**config.mk**
```make
export PLATFORM = asap7
export DESIGN_NAME = alu_sequencer
export DESIGN_NICKNAME = d
export VERILOG_FILES = /design/src/rtl/alu_sequencer.sv
export SDC_FILE = /design/constraint.sdc
export NUM_CORES = 1
export LEC_CHECK = 0
export BUFFER_PORTS_ARGS = -buffer_cell BUFx2_ASAP7_75t_R
export CORE_MARGIN = 1.5
export CORE_UTILIZATION = 52
export CORNER = TC
export CTS_CLUSTER_DIAMETER = 10
export DETAILED_ROUTE_END_ITERATION = 8
export GPL_TIMING_DRIVEN = 0
export PLACE_DENSITY = 0.77
export SLEW_MARGIN = 20
export SYNTH_ARGS = -nofsm -noshare
export SYNTH_HDL_FRONTEND = slang
export SYNTH_SLANG_ARGS = --single-unit
export TNS_END_PERCENT = 20
```
**constraint.sdc**
```tcl
# times in ps, capacitances in fF
create_clock -name i_clk -period 390 [get_ports i_clk]
set_input_delay 39 -clock i_clk [delete_from_list [all_inputs] [get_ports i_clk]]
set_output_delay 39 -clock i_clk [all_outputs]
set_load 3 [all_outputs]
```
**src/rtl/alu_sequencer.sv**
```systemverilog
// alu_sequencer
//   Multi-cycle controller for the 8-bit ALU. It accepts one request at a time
//   over valid/ready, loads the ALU B register when needed, runs the op with
//   the ALU output enabled, captures result and flags, and holds them for a
//   downstream consumer under a second valid/ready handshake.
//
// Ports
//   i_clk, i_reset        clock (rising edge), async active-high reset
//   i_valid/o_ready       request handshake; i_op, i_a, i_b request payload
//   o_a, o_b, o_bWr       ALU A operand, B-register load value and strobe
//   o_oe, o_subShiftDir,
//   o_aluOp               ALU output enable and operation select
//   i_y                   ALU result bus
//   o_resultValid/
//   i_resultReady         result handshake
//   o_result, o_negative,
//   o_zero, o_writeback   captured result and flags
module alu_sequencer (
  input  logic       i_clk,
  input  logic       i_reset,
  input  logic       i_valid,
  output logic       o_ready,
  input  logic [2:0] i_op,
  input  logic [7:0] i_a,
  input  logic [7:0] i_b,
  output logic [7:0] o_a,
  output logic [7:0] o_b,
  output logic       o_bWr,
  output logic       o_oe,
  output logic       o_subShiftDir,
  output logic [1:0] o_aluOp,
  input  logic [7:0] i_y,
  output logic       o_resultValid,
  input  logic       i_resultReady,
  output logic [7:0] o_result,
  output logic       o_negative,
  output logic       o_zero,
  output logic       o_writeback
);

  localparam logic [2:0] OP_ADD = 3'b000;
  localparam logic [2:0] OP_SUB = 3'b001;
  localparam logic [2:0] OP_AND = 3'b010;
  localparam logic [2:0] OP_XOR = 3'b011;
  localparam logic [2:0] OP_SHL = 3'b100;
  localparam logic [2:0] OP_SHR = 3'b101;
  localparam logic [2:0] OP_CMP = 3'b110;
  localparam logic [2:0] OP_NOT = 3'b111;

  typedef enum logic [1:0] {S_IDLE, S_LOAD_B, S_EXEC, S_DONE} state_t;

  state_t     state_q, state_d;
  logic [2:0] op_q;
  logic [7:0] a_q, b_q;
  logic [7:0] bcache_q;
  logic       bcache_vld_q;
  logic [7:0] res_q;
  logic       neg_q, zero_q, wb_q;

  logic       accept;
  logic [7:0] eff_b;
  logic       hit;

  // NOT is run as XOR against all-ones, so its B operand is forced to FF.
  assign eff_b  = (i_op == OP_NOT) ? 8'hFF : i_b;
  // Full 8-bit compare, including shift bits [7:3] that the ALU ignores.
  assign hit    = bcache_vld_q && (eff_b == bcache_q);
  assign accept = i_valid && o_ready;

  // State register
  always_ff @(posedge i_clk or posedge i_reset) begin
    if (i_reset) state_q <= S_IDLE;
    else         state_q <= state_d;
  end

  // Next-state logic
  always_comb begin
    state_d = state_q;
    case (state_q)
      S_IDLE:   if (accept) state_d = hit ? S_EXEC : S_LOAD_B;
      S_LOAD_B: state_d = S_EXEC;
      S_EXEC:   state_d = S_DONE;
      S_DONE: begin
        if (i_resultReady) begin
          if (accept) state_d = hit ? S_EXEC : S_LOAD_B;
          else        state_d = S_IDLE;
        end
      end
      default:  state_d = S_IDLE;
    endcase
  end

  // Output logic; ALU controls are zero whenever their state is not active.
  always_comb begin
    o_ready       = (state_q == S_IDLE) || ((state_q == S_DONE) && i_resultReady);
    o_a           = 8'h00;
    o_b           = 8'h00;
    o_bWr         = 1'b0;
    o_oe          = 1'b0;
    o_aluOp       = 2'b00;
    o_subShiftDir = 1'b0;
    o_resultValid = (state_q == S_DONE);
    case (state_q)
      S_LOAD_B: begin
        o_b   = b_q;
        o_bWr = 1'b1;
      end
      S_EXEC: begin
        o_a  = a_q;
        o_oe = 1'b1;
        case (op_q)
          OP_ADD: begin o_aluOp = 2'b00; o_subShiftDir = 1'b0; end
          OP_SUB,
          OP_CMP: begin o_aluOp = 2'b00; o_subShiftDir = 1'b1; end
          OP_AND: begin o_aluOp = 2'b01; o_subShiftDir = 1'b0; end
          OP_XOR,
          OP_NOT: begin o_aluOp = 2'b10; o_subShiftDir = 1'b0; end
          OP_SHL: begin o_aluOp = 2'b11; o_subShiftDir = 1'b1; end
          OP_SHR: begin o_aluOp = 2'b11; o_subShiftDir = 1'b0; end
          default: begin o_aluOp = 2'b00; o_subShiftDir = 1'b0; end
        endcase
      end
      default: ;
    endcase
  end

  // Request latch, B cache and result capture
  always_ff @(posedge i_clk or posedge i_reset) begin
    if (i_reset) begin
      op_q         <= 3'b000;
      a_q          <= 8'h00;
      b_q          <= 8'h00;
      bcache_q     <= 8'h00;
      bcache_vld_q <= 1'b0;
      res_q        <= 8'h00;
      neg_q        <= 1'b0;
      zero_q       <= 1'b0;
      wb_q         <= 1'b0;
    end else begin
      if (accept) begin
        op_q <= i_op;
        a_q  <= i_a;
        b_q  <= eff_b;
      end
      if (state_q == S_LOAD_B) begin
        bcache_q     <= b_q;
        bcache_vld_q <= 1'b1;
      end
      if (state_q == S_EXEC) begin
        res_q  <= i_y;
        neg_q  <= i_y[7];
        zero_q <= (i_y == 8'h00);
        wb_q   <= (op_q != OP_CMP);
      end
    end
  end

  assign o_result    = res_q;
  assign o_negative  = neg_q;
  assign o_zero      = zero_q;
  assign o_writeback = wb_q;

endmodule

```
Word level (Yosys, flattened, before mapping)
Memories as Yosys holds them, arrays and structs flattened.
Cells that the tools add are included.
{"block": "op_classes", "n_eq_ne": 8, "mux": 12, "n_reduce_logical": 7}
{"cell": "$mux 8", "n": 3}
{"cell": "$mux 2", "n": 5}
{"cell": "$eq 8x8->1", "n": 1}
{"cell": "$logic_not 8->1", "n": 1}
{"cell": "$pmux 2 s4", "n": 1}
{"cell": "$eq 2x2->1 const B", "n": 2}
{"cell": "$eq 3x3->1 const B", "n": 1}
{"cell": "$logic_and 1x1->1", "n": 3}
{"cell": "$mux 1", "n": 3}
{"cell": "$ne 3x3->1 const B", "n": 1}
{"cell": "$eq 2x1->1 const B", "n": 1}
{"cell": "$logic_not 2->1", "n": 1}
{"cell": "$ne 2x1->1 const B", "n": 1}
{"cell": "$ne 2x2->1 const B", "n": 1}
{"cell": "$reduce_and 2->1", "n": 1}
{"cell": "$logic_or 1x1->1", "n": 1}
{"block": "word_totals", "ff_bits": 41, "mem_bits_ro": 24, "inputBits": 31, "output_inout_bits": 34, "n_memories": 1}
{"name": "(no name shown)", "words": 8, "word_bits": 3, "rd": 1, "rd_ports_with_merged_regs": 0, "wr": 0, "line_no": "111", "source": "case (op_q)"}

Logic depth before layout (Yosys ltp)
{"block": "logic_depth", "word_depth": 8, "ltp_mapped": 8, "depth_no_buf": 5}

Least setup slack after synthesis
No wires, ideal clock.
{"block": "synth_timing", "path_kind": "register to register", "from": "register state_q[0]", "to": "register b_q[0]", "arrival_time_ps": 231.3, "t_required_ps": 371.2, "setup_slack_ps": 139.9, "path_stages_with_launch": 9, "path_buffers": 3, "path_cell_list": "DFFASRHQNx1 > BUFx6f > AND2x2 > AO21x1 > BUFx6f > NAND2x2 > BUFx12f > OR3x1 > OA21x2"}
{"block": "synth_via", "elab_chain_len": 4, "word_cells_on_any_way": 5}
{"element": "from (decl)", "line_no": "52", "source": "state_t state_q, state_d;"}
{"element": "from (signal assigned)", "line_no": "73", "source": "else state_q <= state_d;"}
{"element": "$eq 2x2->1", "line_no": "95", "source": "o_ready = (state_q == S_IDLE) || ((state_q == S_DONE) && i_resultReady);"}
{"element": "$logic_and 1x1->1", "line_no": "95"}
{"element": "$logic_or 1x1->1 *", "line_no": "95"}
{"element": "named net o_ready", "line_no": "22", "source": "output logic o_ready,"}
{"element": "$logic_and 1x1->1 *", "line_no": "68", "source": "assign accept = i_valid && o_ready;"}
{"element": "to (signal assigned)", "line_no": "132", "source": "b_q <= 8'h00;"}
{"element": "to (signal assigned)", "line_no": "143", "source": "b_q <= eff_b;"}
{"element": "to (decl)", "line_no": "54", "source": "logic [7:0] a_q, b_q;"}
Mark *: on every way through the listed nets, which the timed path passes. The rest lies on a longest branch.
A chain may end at the register's enable or synchronous reset.

Worst setup path after layout
{"block": "layout_timing", "from": "register state_q[1]", "to": "output port o_aluOp[0]"}
{"block": "layout_via", "elab_chain_len": 2}
{"element": "$eq 2x2->1", "line_no": "103", "source": "case (state_q)"}
{"element": "$mux 2", "line_no": "103"}
{"element": "to (decl)", "line_no": "31", "source": "output logic [1:0] o_aluOp,"}
No other way between the ends.

==> results.json <==
{
  "layout_commonest_cell": "BUFx2",
  "rsz0062_at_grt": "no",
  "fin_crit_sh": 0.864,
  "grt_pass1_vias": 2276,
  "required_ps": 351,
  "hold_viol": 0,
  "portBuffers": 63,
  "cts_tree": "built",
  "io_pins": 65,
  "yosysTopAreaCellShare": 0.479,
  "slew_viol_final": 0,
  "clock_sinks": 40,
  "path_clk_slew_ps": 36,
  "synth.ff_latch_count": 40,
  "route.m4.wl_um": 70,
  "setup_violations": 0,
  "die_x_um": 10.8,
  "post_dp_cell_area_um2": 39.9,
  "synth_area_leaders": "DFFASRHQNx1, OA21x2, NAND2x1, OR3x1, INVx1",
  "htreeDepth": 2,
  "finClkSkew_ps": 4.71,
  "wl_m2_um": 256,
  "worstSkewPairLatency_ps": 54,
  "post-route-min-period_ps": 337,
  "finalPower_uw": 700,
  "cts_buffers": 5,
  "core_area_um2": 58.8,
  "drtAntennaViolNets": 0,
  "syn-cell-area_um2": 31.7,
  "worstSetupPathType": "reg2out",
  "dominantRegCellSynth": "DFFASRHQNx1",
  "fin_setup_tns_ps": 0,
  "reg2reg_depth": 8,
  "via_count": 2442,
  "synthArstFlopShare": 1.00,
  "p_per_area_nw_per_um2": 16900,
  "antennaDiodeCount": 0,
  "power_leakage_uw": 0.0294,
  "fp.dieH_um": 10.8,
  "cts-root-buf": "BUFx2",
  "wl_um": 691,
  "yosys.area.top_type": "DFFASRHQNx1",
  "final_cell_mix": "BUFx2, DFFASRHQNx1, TIEHIx1",
  "dr.pass1.iters": 2,
  "worstSetupStartpointType": "flip-flop",
  "stdcell_area_um2": 41.4,
  "peakVddDrop_mv": 3.32,
  "slew_headroom": 0.696,
  "dr_wl_m3_um": 328,
  "layout-drive-gt1-share": 0.431,
  "area_delta_synth_final_pct": 30.9,
  "final_nets": 378,
  "syn_inst": 225,
  "seq_area_frac_synth": 0.479,
  "syn_area_per_cell_um2": 0.141,
  "start_util": 0.538,
  "cts_setup_buffers": 0,
  "dp_hpwl_um": 523,
  "grt_overflow": 0,
  "drt_iter0_drc": 52,
  "rows": 28,
  "gp_congestion": 0.545,
  "dieArea_um2": 117,
  "viasPerCell": 6.04,
  "cp.arrival_ps": 298,
  "yosysWarnings": 1,
  "clock_path_buffers": 2,
  "tightest_slew_ps": 97.3,
  "globalRouteTotalUtil": 0.0730,
  "synth_cell_types": 27,
  "grt_max_degree": 22,
  "hold_class": "in2async",
  "fmax_ghz": 2.97,
  "crit_fanout": 10,
  "cap_violations": 0,
  "remaining_drc_errors": 0,
  "cp-end-kind": "output port",
  "outcome": "finished clean",
  "grt_pass1_wl_mm": 1.06,
  "wire_per_inst_um": 1.71
}
flip-flops by register name, summed over array words and instances, names as in the netlist:
| register | flops |
|---|---|
| a_q | 8 |
| b_q | 8 |
| bcache_q | 8 |
| bcache_vld_q | 1 |
| o_result | 8 |
| o_writeback | 1 |
| o_zero | 1 |
| op_q | 3 |
| state_q | 2 |
report_power, final:
group / total (µW) / internal (µW) / switching, µW
combinational: 395 / 190 / 205
clock: 64.6 / 26.6 / 38.0
sequential: 241 / 205 / 35.7
logic make-up after synthesis:
kind of cell,synth area share
compound gates,0.204
xor+xnor,0.0101
buf+inv,0.0871
flops,0.479
other cells,0.00138
simple gates,0.218
per-layer routing:
layer	vias up	share of wire	track usage
M3	149	0.47	0.141
M5	0	0.052	0.0290
M1	946	-	-
M6	0	0	0
M7	-	0	0
M4	38	0.10	0.0294
M2	1309	0.37	0.158
path summary, 6_finish.rpt:
check / end / from / slack, ps
min reg2reg: o_zero$_DFFE_PP0P_ / o_zero$_DFFE_PP0P_ / 68
min: b_q[1]$_DFFE_PP0P_ / i_reset / 16
min in group i_clk: a_q[6]$_DFFE_PP0P_ / i_a[6] / 18
max reg2reg: b_q[0]$_DFFE_PP0P_ / state_q[0]$_DFFE_PP0P_ / 120
max: o_aluOp[0] / state_q[1]$_DFFE_PP0P_ / 53
max in group asynchronous: b_q[7]$_DFFE_PP0P_ / i_reset / 304
through the flow:
step           utilization  cells  setup WS, ps  hold slack [ps]
2_1_floorplan            -    264           140             49.7
3_3_place_gp         0.673    383           120             66.2
3_5_place_dp         0.678    384           117             64.1
4_1_cts              0.691    393          52.0            0.839
5_1_grt              0.705    404          41.1             14.8
6_report             0.705    404          52.9             16.2
synthesized netlist by cell type, types with 2 or more instances:
cell type and instances:
AND2x2 4, AND3x1 11, AO21x1 10, AO221x1 2
BUFx2 8, BUFx3 3, BUFx6f 2, DFFASRHQNx1 40
INVx1 31, NAND2x1 22, NOR2x1 10, OA21x2 38
OA22x2 4, OAI21x1 4, OR3x1 22, OR4x1 3
cell type report:
type / count / area, µm²
inverter: 31 / 1.37
sequential: 40 / 15.2
clock buffer: 8 / 0.685
buffer: 14 / 1.40
timing repair buffer: 76 / 5.73
fill: 329 / 17.4
multi-input combinational: 139 / 13.7
tie: 40 / 1.75
tap: 56 / 1.63
timing repair:
item	CTS	global route
resized for setup	0	0
endpoints found under the setup margin	0	0
hold buffers	1	11
hold endpoints to repair	16	11
critical path, stage by stage (launching register included):
cell	delay [ps]
DFFASRHQNx1	79
INVx1	32
NAND2x1	28
INVx1	19
BUFx2	35
AND2x2	27
BUFx2	23
Note: power is estimated with default switching activity, not from simulation.
